--- config.mk ---
export PLATFORM = asap7
export DESIGN_NAME = pe_mac_stream
export DESIGN_NICKNAME = d
export VERILOG_FILES = /design/src/rtl/pe_mac_stream.sv
export SDC_FILE = /design/constraint.sdc
export NUM_CORES = 1
export LEC_CHECK = 0
export ABC_AREA = 1
export BUFFER_PORTS_ARGS = -buffer_cell BUFx2_ASAP7_75t_R
export CORE_MARGIN = 1
export CORE_UTILIZATION = 25
export CORNER = BC
export CTS_BUF_LIST = BUFx2_ASAP7_75t_R BUFx4_ASAP7_75t_R BUFx8_ASAP7_75t_R
export CTS_CLUSTER_DIAMETER = 30
export CTS_CLUSTER_SIZE = 30
export DETAILED_ROUTE_END_ITERATION = 6
export SYNTH_ARGS = -nofsm -noshare
export SYNTH_HDL_FRONTEND = slang
export SYNTH_SLANG_ARGS = --single-unit
--- constraint.sdc ---
# times in ps, capacitances in fF
create_clock -name clk_cal -period 1040 [get_ports clk_cal]
set_input_delay 104 -clock clk_cal [delete_from_list [all_inputs] [get_ports clk_cal]]
set_output_delay 104 -clock clk_cal [all_outputs]
set_load 0.5 [all_outputs]
--- src/rtl/pe_mac_stream.sv ---
// Signed fixed-point MAC over a runtime-length window, preloaded with bias; the last beat rounds,
// applies optional ReLU, saturates and loads a registered valid/ready result (1-cycle latency).
module pe_mac_stream #(
  parameter int DATA_W    = 8,
  parameter int FRAC_BITS = 3,
  parameter int ACC_W     = 20,
  parameter int LEN_W     = 11
) (
  input  logic                     clk_cal,
  input  logic                     rst_cal,
  input  logic [LEN_W-1:0]         cfg_len_m1,
  input  logic                     cfg_relu,
  input  logic                     acc_clr,
  input  logic signed [DATA_W-1:0] IMap,
  input  logic signed [DATA_W-1:0] IWeight,
  input  logic                     ImapVld,
  input  logic                     IweightVld,
  input  logic signed [DATA_W-1:0] bias,
  output logic                     in_rdy,
  output logic signed [DATA_W-1:0] OMap,
  output logic                     OMapVld,
  input  logic                     OMapRdy,
  output logic                     sat_flag
);
  localparam int SW = ACC_W + 1;
  localparam logic signed [SW-1:0] ACC_MAX = SW'((longint'(1) <<< (ACC_W-1)) - 1);
  localparam logic signed [SW-1:0] ACC_MIN = SW'(-(longint'(1) <<< (ACC_W-1)));
  localparam logic signed [SW-1:0] OUT_MAX = SW'((longint'(1) <<< (DATA_W-1)) - 1);
  localparam logic signed [SW-1:0] OUT_MIN = SW'(-(longint'(1) <<< (DATA_W-1)));
  localparam logic signed [SW-1:0] RND     = SW'(longint'(1) <<< (FRAC_BITS-1));

  logic [LEN_W-1:0]         r_cnt;
  logic [LEN_W-1:0]         r_len_m1;
  logic                     r_relu;
  logic signed [ACC_W-1:0]  r_acc;
  logic                     r_ovf;
  logic signed [DATA_W-1:0] r_omap;
  logic                     r_omap_vld;
  logic                     r_sat;

  logic                     w_first;
  logic [LEN_W-1:0]         w_len_m1;
  logic                     w_relu;
  logic                     w_last;
  logic                     w_accept;
  logic signed [2*DATA_W-1:0] w_prod;
  logic signed [ACC_W-1:0]  w_base;
  logic signed [SW-1:0]     w_sum;
  logic                     w_acc_hit;
  logic signed [ACC_W-1:0]  w_acc_nxt;
  logic                     w_ovf_nxt;
  logic signed [SW-1:0]     w_rnd;
  logic signed [SW-1:0]     w_clip;
  logic                     w_clamp_hit;
  logic signed [DATA_W-1:0] w_out;

  // A full output register that the consumer is not taking this cycle stalls the operand bus.
  assign in_rdy   = !(r_omap_vld && !OMapRdy);
  assign OMap     = r_omap;
  assign OMapVld  = r_omap_vld;
  assign sat_flag = r_sat;

  always_comb begin
    w_first   = (r_cnt == '0);
    // Config is taken live on the first beat so a single-beat window sees it immediately.
    w_len_m1  = w_first ? cfg_len_m1 : r_len_m1;
    w_relu    = w_first ? cfg_relu : r_relu;
    w_last    = (r_cnt == w_len_m1);
    w_accept  = ImapVld && IweightVld && in_rdy && !acc_clr;
    w_prod    = IMap * IWeight;
    w_base    = w_first ? (ACC_W'(bias) <<< FRAC_BITS) : r_acc;
    w_sum     = SW'(w_base) + SW'(w_prod);
    w_acc_hit = (w_sum > ACC_MAX) || (w_sum < ACC_MIN);
    if (w_sum > ACC_MAX)
      w_acc_nxt = ACC_MAX[ACC_W-1:0];
    else if (w_sum < ACC_MIN)
      w_acc_nxt = ACC_MIN[ACC_W-1:0];
    else
      w_acc_nxt = w_sum[ACC_W-1:0];
    w_ovf_nxt   = (!w_first && r_ovf) || w_acc_hit;
    w_rnd       = (SW'(w_acc_nxt) + RND) >>> FRAC_BITS;
    w_clip      = (w_relu && w_rnd[SW-1]) ? '0 : w_rnd;
    w_clamp_hit = (w_clip > OUT_MAX) || (w_clip < OUT_MIN);
    if (w_clip > OUT_MAX)
      w_out = OUT_MAX[DATA_W-1:0];
    else if (w_clip < OUT_MIN)
      w_out = OUT_MIN[DATA_W-1:0];
    else
      w_out = w_clip[DATA_W-1:0];
  end

  always_ff @(posedge clk_cal) begin
    if (rst_cal) begin
      r_cnt      <= '0;
      r_len_m1   <= '0;
      r_relu     <= 1'b0;
      r_acc      <= '0;
      r_ovf      <= 1'b0;
      r_omap     <= '0;
      r_omap_vld <= 1'b0;
      r_sat      <= 1'b0;
    end else begin
      if (acc_clr) begin
        r_cnt <= '0;
        r_acc <= '0;
        r_ovf <= 1'b0;
      end else if (w_accept) begin
        if (w_first) begin
          r_len_m1 <= cfg_len_m1;
          r_relu   <= cfg_relu;
        end
        r_acc <= w_acc_nxt;
        r_ovf <= w_last ? 1'b0 : w_ovf_nxt;
        r_cnt <= w_last ? '0 : r_cnt + 1'b1;
      end
      // A fresh result wins over a drain in the same cycle, so nothing is lost.
      if (w_accept && w_last) begin
        r_omap     <= w_out;
        r_sat      <= w_ovf_nxt || w_clamp_hit;
        r_omap_vld <= 1'b1;
      end else if (r_omap_vld && OMapRdy) begin
        r_omap_vld <= 1'b0;
      end
    end
  end

endmodule

==> results, run 1 <==
- The flow ran to the end, and the final reports show no timing, DRC or antenna violations.
- Setup repair after global routing left no endpoint under its margin.
- Entering global routing, the biggest net connects 31 pins.
- The category of the worst setup path capture point is a register.
- At the placement stage, the worst setup path has a slack of 139 ps.
- The detail route stage leaves a number of antenna-violating nets equal to 0.
- The highest routed metal layer is M5.
- The setup path with the least slack is of type input pin to register.
- The type of the tightest min-delay check is register to register.
- The total of warnings raised by yosys is 1.
- The first-pass GRT wire length is 3850 µm.
- The worst setup slack for register-to-register paths is 185 ps.
- The effective utilization at floorplan is 25.4%.
- The number of endpoints with negative hold slack in the final report is 0.
- The cell area after synthesis is 123 µm².
- Relative to the synthesized area, the layout overhead comes to 5.04%.
- The top-level I/O count is 53.
- The number of clock sinks is 54.
- The global placer's final weighted congestion is 0.560.
- The total vias in the final route is 8206.
- The net count of the finished layout is 1206.
- The number of violations of the max-capacitance limit is 0.
- In this run, the number of DRC markers left after iteration 0 of detailed routing was 109.
- The count of cell types in the netlist is 41.
- The fraction of the yosys area taken by sequential cells is 12.8%.
- The H-tree was split into 2 levels.
- After layout, the worst setup slack is 174 ps.
- The final critical path time including I/O delays and setup is 866 ps.
- The power after layout is 1.40 mW.
- Dividing the final minimum period by the clock period gives 83.3%.
- The total leakage power is 85.6 nW.
- The total negative slack is 0 ps.
- After synthesis, the share of flip-flops with an asynchronous set or reset is 0%.
- The post-placement cell count is 1261.
- The post-detailed-placement half-perimeter wirelength is 2000 µm.
- The count of cells in the finished layout, fillers not included, comes to 1269.
- Buffers inserted during clock tree synthesis total 5.
- The number of global-route vias before repair is 8063.
- The chip height is 24.1 µm.
- The number of diodes is 0.
- The net count of the mapped netlist is 1186.
- STA classifies the critical path startpoint as an input pin.
- The flip-flop and latch count after synthesis is 54.
- The number of gates resized after CTS was 0.
- For this run, the detailed router's first-pass iteration total came to 4.
- The data arrival at the endpoint of the critical path is 895 ps.
- Along the worst path, the maximum fanout reaches 30.
- Hold is met by 43.7 ps.
- The timing-limited maximum frequency is 1150 MHz.
- The maximum vdd ir drop is 0.00355 V.
- At the end of the flow the core is filled with cells to 26.7%.
- The ratio of routed vias to standard cells is 6.47.
- Setup violations remaining at the end of the flow were counted as 0.
- The summed area of non-filler cells in the final layout is 129 µm².
- The horizontal die dimension is 24.1 µm.
- In this run the power density over the cells is 10900 mW/mm².
- The master cell of the clock root buffer is BUFx8.
- The floorplan has 81 rows.
- For this block, wires on M2 add up to 911 µm.
- The highest cell delay on the worst timing path is 71 ps.
- The relative max-transition margin is 44.4%.
- The largest buffer count on any clock path is 2.
- The number of hold-repair buffers added at the cts stage is 0.
- Cells with a size suffix above 1 make up 30.4% of the layout.
- The placement-stage cell area is 127 µm².
- The CTS clock-pin slew for the worst setup and hold paths is 16 ps.
- The buffer count from post-CTS setup fixing is 0.
- TritonCTS built the clock tree.
- The required time at the worst-slack endpoint is 1069 ps.
- The number of pins with negative max-slew slack in the final report came to 0.
- The clock reaches the later pin of the worst-skew pair after 39 ps.
- The number of cells produced by synthesis is 1086.
- The core footprint is 483 µm².
- After detailed routing, the number of remaining DRC violations is 0.
- Summed over all nets, wire length on M4 after detailed routing comes to 97 µm.
- The final wirelength is 2290 µm.
- The total routing resource utilization after global routing is 4.90%.
- After detailed routing, the M3 layer carries 1230 µm of wire.
- The actual transition at the worst max-transition pin is 178 ps.
- The most used flip-flop cell after synthesis is DFFHQNx1.
- On the critical path, the stage with the largest delay is an instance of FAx1.
- For the final database, setup skew stands at 3.76 ps.
- The total congestion overflow is 0.
- The mean instance size in the synthesized netlist is 0.113 µm².
- The quantity of I/O buffers inserted on ports is 52.
- The mean routed wirelength per cell is 1.81 µm.
- The most used cell along the critical path is AOI21x1.
- The floorplan step defined a die boundary enclosing 583 µm².
[area by class of cell]
class	count	area, µm²
repair buffers	55	4.05
well taps	162	4.72
clock inverters	2	0.394
flip-flops and latches	54	15.7
multi-input cells	794	94.0
inverters	196	8.85
clock buffers	6	1.05
fillers	2180	354
[Yosys cell counts, types with 2 or more instances]
cell type	count	area [µm²]
XOR2x1	3	0.525
NAND2x1	96	8.40
BUFx2	29	2.11
NOR2x2	11	1.60
NAND3x2	4	1.17
INVx2	10	0.583
OR4x1	2	0.204
AOI21x1	81	9.45
AOI221x1	7	1.43
NAND2x2	13	1.90
MAJx2	10	1.31
NOR3x1	8	1.28
INVx1	183	8.00
XOR2x2	84	13.5
FAx1	58	11.8
OA21x2	25	2.55
XNOR2x2	11	1.76
AO21x1	74	6.47
BUFx4f	3	0.350
INVx4	3	0.262
BUFx6f	9	1.31
NOR2x1	94	8.22
AND2x4	2	0.292
AND4x1	3	0.306
NAND3x1	8	1.28
OAI21x1	69	8.05
AO21x2	2	0.204
OA211x2	20	2.33
DFFHQNx1	54	15.7
AND2x2	74	6.47
AND3x1	23	2.01
OR2x2	4	0.350
[where the power goes]
group | internal [mW] | switching [mW] | leakage, nW | total [mW]
registers | 0.0813 | 0.00168 | 8.88 | 0.0830
clock network | 0.0277 | 0.0286 | 1.06 | 0.0563
logic | 0.532 | 0.730 | 75.7 | 1.26
total | 0.641 | 0.760 | 85.6 | 1.40
[final timing paths]
path | end | depth (start not counted) | from
max | sat_flag | 27 | IMap[7]
min | r_acc[1] | 1 | r_acc[1]
max reg2reg | sat_flag | 32 | r_cnt[1]
min reg2reg | r_acc[1] | 1 | r_acc[1]
[worst max-delay path, delay by kind of cell]
family	cells	cell delay [ps]
xor gates and xnor gates	2	96
adders and majority gates	2	108
buffers and inverters	4	136
AOI/OAI and AO/OA	10	253
and+or+nand+nor	9	168
[cells in the final DEF, fill, tap and decap left out, types with 2 or more instances in the layout]
master,synthesis,layout
AO21x1,74,74
AO21x2,2,2
NAND3x2,4,4
NOR3x1,8,8
XOR2x2,84,84
OA211x2,20,20
XNOR2x2,11,11
OR4x1,2,2
INVx1,183,183
OR2x2,4,4
OAI21x1,69,69
AND2x4,2,2
NAND2x1,96,96
FAx1,58,58
OA21x2,25,25
BUFx8,0,6
AOI21x1,81,81
XOR2x1,3,3
AND3x1,23,23
INVx4,3,3
NOR2x1,94,94
AND2x2,74,74
AND4x1,3,3
MAJx2,10,10
NAND3x1,8,8
AOI221x1,7,7
DFFHQNx1,54,54
INVx2,10,10
BUFx2,29,52
NOR2x2,11,11
BUFx3,0,3
NAND2x2,13,13
[per-layer routing]
metal  vias up  GRT usage (%)
M7           -              0
M6           0              0
M5           0          0.875
M4          37          0.655
M3         226           11.0
M2        4619           11.0
M1        3324              -
[kinds of logic (layout without fill, tap and decap cells)]
family,Yosys count,in the layout,synth area share (%)
AND/OR/NAND/NOR,345,345,27.6
XOR/XNOR,99,99,13.0
AO/OA/AOI/OAI,282,282,25.3
flip-flops,54,54,12.8
buffers and inverters,238,259,10.5
adder cells (fa/ha/maj),68,68,10.7
[sequential cells by signal, summed over array words and instances, names as in the netlist]
| register | flops |
|---|---|
| r_acc | 20 |
| r_cnt | 11 |
| r_len_m1 | 11 |
| OMap | 8 |
| OMapVld | 1 |
| r_ovf | 1 |
| r_relu | 1 |
| sat_flag | 1 |
Note: power is estimated with default switching activity, not from simulation.
==> run 2, diff against run 1 <==
==> constraint.sdc (replaced) <==
# times in ps, capacitances in fF
create_clock -name clk_cal -period 780 [get_ports clk_cal]
set_input_delay 78 -clock clk_cal [delete_from_list [all_inputs] [get_ports clk_cal]]
set_output_delay 78 -clock clk_cal [all_outputs]
set_load 0.5 [all_outputs]
==> run 2 against run 1 <==
  * Sequential power increased by 34%
  * Clock skew increased by 0.25 ps
  * Register-to-register slack worse by 150 ps
  * Setup slack got worse by 140 ps
  * Global-route usage grew 0.13 points
  * Critical path depth is 8 higher
  * Critical path type is now register to register
  * Hold slack worse by 1.1 ps
  * Wire length rose by 3.0%
  * Combinational power is 42% higher
  * Die area unchanged
  * Design area increased by 3.6%
==> results, run 2 (synthesized netlist as in run 1, its figures left out) <==
- The worst reg2reg path startpoint is r_cnt[9] (was r_cnt[1]).
- The end-of-flow core utilization came to 27.6% (was 26.7%).
- The non-filler instance count after layout is 1316 (was 1269).
- The family with the most delay on the worst path is simple AND/OR/NAND/NOR gates (was compound AO/OA/AOI/OAI gates).
- Commonest non-fill, non-tap cells in the layout: INVx1, NAND2x1, NOR2x1 (unchanged).
- The hold path startpoint is r_acc[0] (was r_acc[1]).
- The worst setup slack for register-to-register paths is 31 ps (was 185 ps).
- The area growth from synthesis to layout came to 8.79% (was 5.04%).
- The largest buffer count on any clock path is 2 (unchanged).
- The summed area of non-filler cells in the final layout is 133 µm² (was 129 µm²).
- The chip height is 24.1 µm (unchanged).
- The global placer's final weighted congestion is 0.549 (was 0.560).
- The number of H-tree levels is 2 (unchanged).
- The largest register by flop count was r_acc (unchanged).
- The actual transition at the worst max-transition pin is 163 ps (was 178 ps).
- The logic gate share of total power is 90.7% (was 90.1%).
- The first-pass GRT wire length is 3950 µm (was 3850 µm).
- The category of the worst setup path capture point is a register (unchanged).
- The largest net degree at the start of global routing was 28 (was 31).
- The worst reg-to-reg path cell count is 35 (was 32).
- The horizontal die dimension is 24.1 µm (unchanged).
- The power share of the clock group is 3.7% (was 4.0%).
- The power after layout is 1.97 mW (was 1.40 mW).
- The die outline area came to 583 µm² (unchanged).
- The core footprint is 483 µm² (unchanged).
- The clock buffer count from CTS was 5 (unchanged).
- The number of clock sinks was 54 (unchanged).
- The power per unit of standard cell area is 14800 mW/mm² (was 10900 mW/mm²).
- The number of violations of the max-capacitance limit is 0 (unchanged).
- The filler cell count in the final layout is 2240 (was 2180).
- The placement-stage cell area came to 129 µm² (was 127 µm²).
- The nature of the critical path startpoint is a register (was input pin).
- The fraction of layout cells with a size suffix above 1 is 33.9% (was 30.4%).
- The number of endpoints with negative hold slack in the final report came to 0 (unchanged).
- The relative max-transition margin is 49.0% (was 44.4%).
- The number of endpoints failing setup at the final stage is 0 (unchanged).
- The classification of the worst setup path is register to register (was input pin to register).
- The most used cell along the critical path is OAI21x1 (was AOI21x1).
- The area occupied by multi-input gates came to 94.3 µm² (was 94.0 µm²).
- The post-detailed-placement half-perimeter wirelength is 2060 µm (was 2000 µm).
- The quantity of I/O buffers inserted on ports is 52 (unchanged).
- The number of DRC violations after detailed-routing iteration 0 is 140 (was 109).
- The number of flip-flops in the largest register was 20 (unchanged).
- The switching power total came to 1.04 mW (was 0.760 mW).
- The site row count is 81 (unchanged).
- The endpoint of the worst hold path is r_acc[0] (was r_acc[1]).
- The cell count of the worst hold path is 1 (unchanged).
- Largest registers in the final layout: r_acc x20, r_cnt x11, r_len_m1 x11 (unchanged).
- The worst slack on hold paths is 42.6 ps (was 43.7 ps).
- The number of pins with negative max-slew slack in the final report came to 0 (unchanged).
- The maximum vdd ir drop is 0.00554 V (was 0.00355 V).
- The number of detailed-route iterations in the first pass is 4 (unchanged).
- The final wirelength is 2360 µm (was 2290 µm).
- The final clock skew is 4.01 ps (was 3.76 ps).
- The master cell of the clock root buffer is BUFx8 (unchanged).
- The top-level I/O count came to 53 (unchanged).
- The effective utilization at floorplan is 25.4% (unchanged).
- The CTS clock-pin slew for the worst setup and hold paths is 18 ps (was 16 ps).
- The CTS tree is done (unchanged).
- Result of the run: completed (unchanged).
- The clock network latency to the later pin of the worst-skew pair came to 40 ps (was 39 ps).
- The end of the worst register-to-register path is OMap[3] (was sat_flag).
- The critical-path cell with the highest stage delay was DFFHQNx2 (was FAx1).
- The most common cell after layout, fill and taps aside is INVx1 (unchanged).
- The ratio of routed vias to standard cells came to 6.37 (was 6.47).
- The highest cell delay on the worst timing path was 53 ps (was 71 ps).
- The total number of nets in the final design was 1253 (was 1206).
- The post-placement cell count is 1278 (was 1261).
- The number of global-route vias before repair is 8284 (was 8063).
- The number of diodes is 0 (unchanged).
- The highest fanout seen on the critical path is 7 (was 30).
- The data arrival at the endpoint of the critical path is 785 ps (was 895 ps).
- The design internal power is 0.930 mW (was 0.641 mW).
- The total leakage power is 91.3 nW (was 85.6 nW).
- Static timing analysis puts the maximum clock frequency at 1330 MHz.
- The total congestion overflow is 0 (unchanged).
- The total vias in the final route is 8387 (was 8206).
- Counting I/O delays and the setup requirement, the final critical path takes 749 ps.
- The combined buffer and inverter count along the critical path is 8 (was 4).
- The count of unresolved DRC violations after routing is 0 (unchanged).
- The total routing resource utilization after global routing is 5.03% (was 4.90%).
- The required time at the worst-slack endpoint is 816 ps (was 1069 ps).
- The remaining number of nets flagged by the antenna check after routing is 0 (unchanged).
- The share of the clock period used by the worst path is 96.1%.
- The share of total power consumed by net switching is 52.9% (was 54.3%).
- The type of the tightest min-delay check is register to register (unchanged).
- The mean routed wirelength per cell is 1.79 µm (was 1.81 µm).
- The area occupied by registers came to 15.8 µm² (was 15.7 µm²).
- The sequential group share of total power is 5.6% (was 5.9%).
==> run 2: changes by cell type in the layout (fill, tap and decap cells not counted), sizes merged <==
| cell | before | now |
|---|---|---|
| INV | 197 | 198 |
| CKINVDC | 1 | 0 |
| BUF | 61 | 108 |
==> run 2: stage by stage <==
stage | TNS (ps) | setup slack [ps]
global route | -0.334 | -0.334
floorplan | 0 | 0.290
global placement | -31.3 | -5.66
finish | 0 | 30.8
CTS | 0 | 4.77
detailed placement | -96.0 | -13.1
==> run 2: how the worst max path moves through the flow <==
stage / cells past startpoint / start / to / slack [ps]
2_1_floorplan: 36 / r_cnt[1] / OMap[6] / 0.3
3_3_place_gp: 29 / IWeight[1] / OMap[6] / -6
3_5_place_dp: 31 / IMap[7] / OMap[3] / -13
4_1_cts: 34 / r_cnt[2] / sat_flag / 5
5_1_grt: 35 / r_cnt[9] / OMap[3] / -0.3
6_report: 35 / r_cnt[9] / OMap[3] / 31
==> run 2: timing repair <==
item / 4_1_cts / 5_1_grt
endpoints found under the setup margin: 8 / 8
gates resized for setup: 0 / 5
setup buffers: 1 / 29
hold buffers: 0 / 0
pin swaps: 1 / 23
==> run 2: area by class of cell <==
cell class / count / area share, %
flip-flops and latches: 54 / 11.8
multi-input cells: 794 / 70.7
clock buffers: 6 / 0.787
repair buffers: 102 / 6.38
well taps: 162 / 3.54
clock inverters: 2 / 0.109
inverters: 196 / 6.65
==> run 2: metal layers <==
layer  global-route usage [%]  wire [µm]  part of all wire [%]  vias to the layer above
M1                          -          -                     -                     3419
M2                       11.0        889                    38                     4680
M3                       11.5       1310                    55                      237
M4                      0.642        109                   4.6                       51
M5                      0.930         52                   2.2                        0
M6                          0          0                     0                        0
M7                          0          0                     0                        -
==> run 2: power groups by stage <==
stage	Sequential, mW	Clock, mW	Combinational (mW)
after CTS	0.111	0.0737	1.72
after floorplan	0.114	0	1.57
after global routing	0.111	0.0762	1.88
after global placement	0.114	0	1.71
after detailed placement	0.115	0	1.71
final	0.111	0.0726	1.79
==> run 3, diff against run 2 <==
--- a/config.mk
+++ b/config.mk
@@ -5,8 +5,8 @@
 export SDC_FILE = /design/constraint.sdc
 export NUM_CORES = 1
 export LEC_CHECK = 0
-export ABC_AREA = 1
 export BUFFER_PORTS_ARGS = -buffer_cell BUFx2_ASAP7_75t_R
+export CORE_ASPECT_RATIO = 0.8
 export CORE_MARGIN = 1
 export CORE_UTILIZATION = 25
 export CORNER = BC
==> run 3 against run 2 <==
  * Utilization down 0.75 points
  * Register-to-register slack better by 19 ps
  * Synthesized area down 13%
  * Final cell count down 19%
  * Hold slack better by 3.8 ps
  * Sequential power about the same
  * Setup slack better by 19 ps
  * Total power down 21%
  * First-iteration DRC count up 47%
==> results, run 3 <==
- The switching power total came to 0.723 mW (was 1.04 mW).
- The total number of nets in the final design came to 1028 (was 1253).
- The chip height was 20.5 µm (was 24.1 µm).
- The timing-limited maximum frequency is 1370 MHz (was 1330 MHz).
- The data arrival at the endpoint of the critical path is 761 ps (was 785 ps).
- The total routing resource utilization after global routing is 5.13% (was 5.03%).
- The number of endpoints with negative hold slack in the final report is 0 (unchanged).
- The first-pass GRT wire length is 3480 µm (was 3950 µm).
- The master cell of the clock root buffer is BUFx8 (unchanged).
- The cell with the most instances after synthesis is INVx1 (unchanged).
- The post-synthesis async set-or-reset flop share is 0% (unchanged).
- The total negative slack was 0 ps (unchanged).
- The number of clock sinks is 54 (unchanged).
- The total congestion overflow came to 0 (unchanged).
- The final clock skew is 3.49 ps (was 4.01 ps).
- The highest cell delay on the worst timing path came to 66 ps (was 53 ps).
- The sequential group share of total power is 7.2% (was 5.6%).
- The maximum vdd ir drop was 0.00694 V (was 0.00554 V).
- The filler cell count in the final layout came to 1881 (was 2240).
- The worst slack on hold paths is 46.4 ps (was 42.6 ps).
- The most used flip-flop cell after synthesis was DFFHQNx1 (unchanged).
- The power share of the clock group came to 4.8% (was 3.7%).
- The clock network latency to the later pin of the worst-skew pair came to 40 ps (about the same).
- The horizontal die dimension is 25.1 µm (was 24.1 µm).
- The logic gate share of total power is 88.0% (was 90.7%).
- The net count of the mapped netlist is 1001 (was 1186).
- The remaining number of nets flagged by the antenna check after routing is 0 (unchanged).
- The total of warnings raised by yosys is 1 (unchanged).
- The critical-path cell with the highest stage delay is FAx1 (was DFFHQNx2).
- The most common cell after layout, fill and taps aside was INVx1 (unchanged).
- The type of the tightest min-delay check is input pin to register (was register to register).
- The total vias in the final route was 7470 (was 8387).
- The CTS tree is done (unchanged).
- The post-detailed-placement half-perimeter wirelength was 1790 µm (was 2060 µm).
- The share of the clock period used by the worst path is 93.6% (was 96.1%).
- The count of cell types in the netlist was 42 (was 41).
- The number of pins with negative max-slew slack in the final report was 0 (unchanged).
- The fraction of the yosys area taken by sequential cells came to 14.8% (was 12.8%).
- Result of the run: completed (unchanged).
- The number of diodes was 0 (unchanged).
- Setup repair after global routing left no endpoint under its margin.
- The placement-stage cell area is 112 µm² (was 129 µm²).
- The number of gates resized after CTS came to 0 (unchanged).
- The design internal power is 0.839 mW (was 0.930 mW).
- The area growth from synthesis to layout is 6.60% (was 8.79%).
- The power after layout was 1.56 mW (was 1.97 mW).
- The number of DRC violations after detailed-routing iteration 0 came to 206 (was 140).
- The relative max-transition margin was 60.9% (was 49.0%).
- The final critical path time including I/O delays and setup is 730 ps (was 749 ps).
- The global placer's final weighted congestion came to 0.557 (was 0.549).
- The cell area after synthesis is 107 µm² (was 123 µm²).
- The post-placement cell count came to 1055 (was 1278).
- The number of endpoints failing setup at the final stage is 0 (unchanged).
- Commonest non-fill, non-tap cells in the layout: INVx1, NAND2x1, XNOR2x2 (was INVx1, NAND2x1, NOR2x1).
- Most used standard cells in the synthesized netlist: INVx1, NAND2x1, XNOR2x2 (was INVx1, NAND2x1, NOR2x1).
- The actual transition at the worst max-transition pin came to 125 ps (was 163 ps).
- The dominant cell type by area after synthesis was DFFHQNx1 (unchanged).
- The effective utilization at floorplan is 25.2% (was 25.4%).
- The area fraction of the dominant cell type after synthesis was 14.8% (was 12.8%).
- The total leakage power is 81.4 nW (was 91.3 nW).
- The core footprint came to 423 µm² (was 483 µm²).
- The required time at the worst-slack endpoint is 811 ps (was 816 ps).
- The number of cells produced by synthesis was 901 (was 1086).
- The largest buffer count on any clock path is 2 (unchanged).
- The final wirelength is 2170 µm (was 2360 µm).
- The largest net degree at the start of global routing is 41 (was 28).
- The highest fanout seen on the critical path is 38 (was 7).
- The quantity of I/O buffers inserted on ports is 52 (unchanged).
- The count of unresolved DRC violations after routing was 0 (unchanged).
- The fraction of layout cells with a size suffix above 1 is 42.6% (was 33.9%).
- The mean routed wirelength per cell came to 2.04 µm (was 1.79 µm).
- The flip-flop and latch count after synthesis is 54 (unchanged).
- The largest register by flop count was r_acc (unchanged).
- The site row count was 68 (was 81).
- The top-level I/O count is 53 (unchanged).
- The non-filler instance count after layout is 1065 (was 1316).
- The category of the worst setup path capture point is a register (unchanged).
- The number of violations of the max-capacitance limit is 0 (unchanged).
- The ratio of routed vias to standard cells is 7.01 (was 6.37).
- The number of global-route vias before repair is 6926 (was 8284).
- The classification of the worst setup path is register to register (unchanged).
- Leading cell types by total area after synthesis: DFFHQNx1, XNOR2x2, FAx1 (was DFFHQNx1, XOR2x2, FAx1).
- Largest registers in the final layout: r_acc x20, r_cnt x11, r_len_m1 x11 (unchanged).
- The number of H-tree levels is 2 (unchanged).
- The number of flip-flops in the largest register was 20 (unchanged).
- The power per unit of standard cell area came to 13700 mW/mm² (was 14800 mW/mm²).
- The share of total power consumed by net switching is 46.3% (was 52.9%).
- The die outline area is 514 µm² (was 583 µm²).
- The summed area of non-filler cells in the final layout is 114 µm² (was 133 µm²).
- The number of detailed-route iterations in the first pass is 4 (unchanged).
- The nature of the critical path startpoint is a register (unchanged).
- The CTS clock-pin slew for the worst setup and hold paths is 17 ps (was 18 ps).
- The clock buffer count from CTS came to 5 (unchanged).
- The mean instance size in the synthesized netlist came to 0.118 µm² (was 0.113 µm²).
-- run 3: worst max-delay path, delay by kind of cell, from the launching register on --
family,cells,cell delay (ps)
adders and majority gates,3,126
AOI/OAI and AO/OA,8,179
buffers and inverters,3,61
and+or+nand+nor,7,178
DFF,1,50
xor gates and xnor gates,4,117
-- run 3: logic make-up after synthesis --
family,share of synthesized area [%]
and+or+nand+nor,23.9
AOI/OAI and AO/OA,19.1
buffers and inverters,7.97
xor gates and xnor gates,18.9
adders and majority gates,15.4
DFF,14.8
-- run 3: timing repair --
action	CTS	global route
setup endpoints to repair	0	7
hold buffers	0	0
setup buffers	0	2
endpoints found under the hold margin	0	0
-- run 3: area by class of cell --
cell class	instances	area, µm²	share of cell area, %
inverters	119	5.25	4.62
repair buffers	63	4.81	4.23
multi-input cells	685	82.5	72.5
clock buffers	6	1.05	0.923
clock inverters	2	0.394	0.346
flip-flops and latches	54	15.7	13.8
well taps	136	3.97	3.49
-- run 3: path summary, 6_finish.rpt --
| check | from | to | slack, ps | cells after the start |
|---|---|---|---|---|
| min reg2reg | r_cnt[1] | r_cnt[1] | 52 | 2 |
| max | r_cnt[5] | OMap[3] | 50 | 25 |
| min | rst_cal | OMapVld | 46 | 2 |
| max reg2reg | r_cnt[5] | OMap[3] | 50 | 25 |
-- run 3: layer usage --
metal	part of all wire, %	vias up	global-route usage, %	routed length, µm
M1	-	2868	-	-
M2	45	4269	13.3	977
M3	47	279	9.76	1030
M4	4.9	52	0.676	106
M5	2.9	2	1.19	62
M6	0	0	0	0
M7	0	-	0	0
-- run 3: power groups by stage --
| stage | combinational (mW) | clock, mW | sequential [mW] |
|---|---|---|---|
| floorplan | 1.28 | 0 | 0.115 |
| global placement | 1.37 | 0 | 0.116 |
| detailed placement | 1.37 | 0 | 0.116 |
| CTS | 1.37 | 0.0764 | 0.112 |
| global route | 1.43 | 0.0799 | 0.112 |
| finish | 1.37 | 0.0752 | 0.112 |
-- run 3: metrics by stage --
| step | util (%) | setup slack (ps) |
|---|---|---|
| final | 26.9 | 49.7 |
| after global routing | 26.9 | 17.6 |
| after CTS | 26.8 | 25.9 |
| after detailed placement | 26.5 | 22.1 |
| after global placement | 26.5 | 28.1 |
| after floorplan | - | 1.32 |
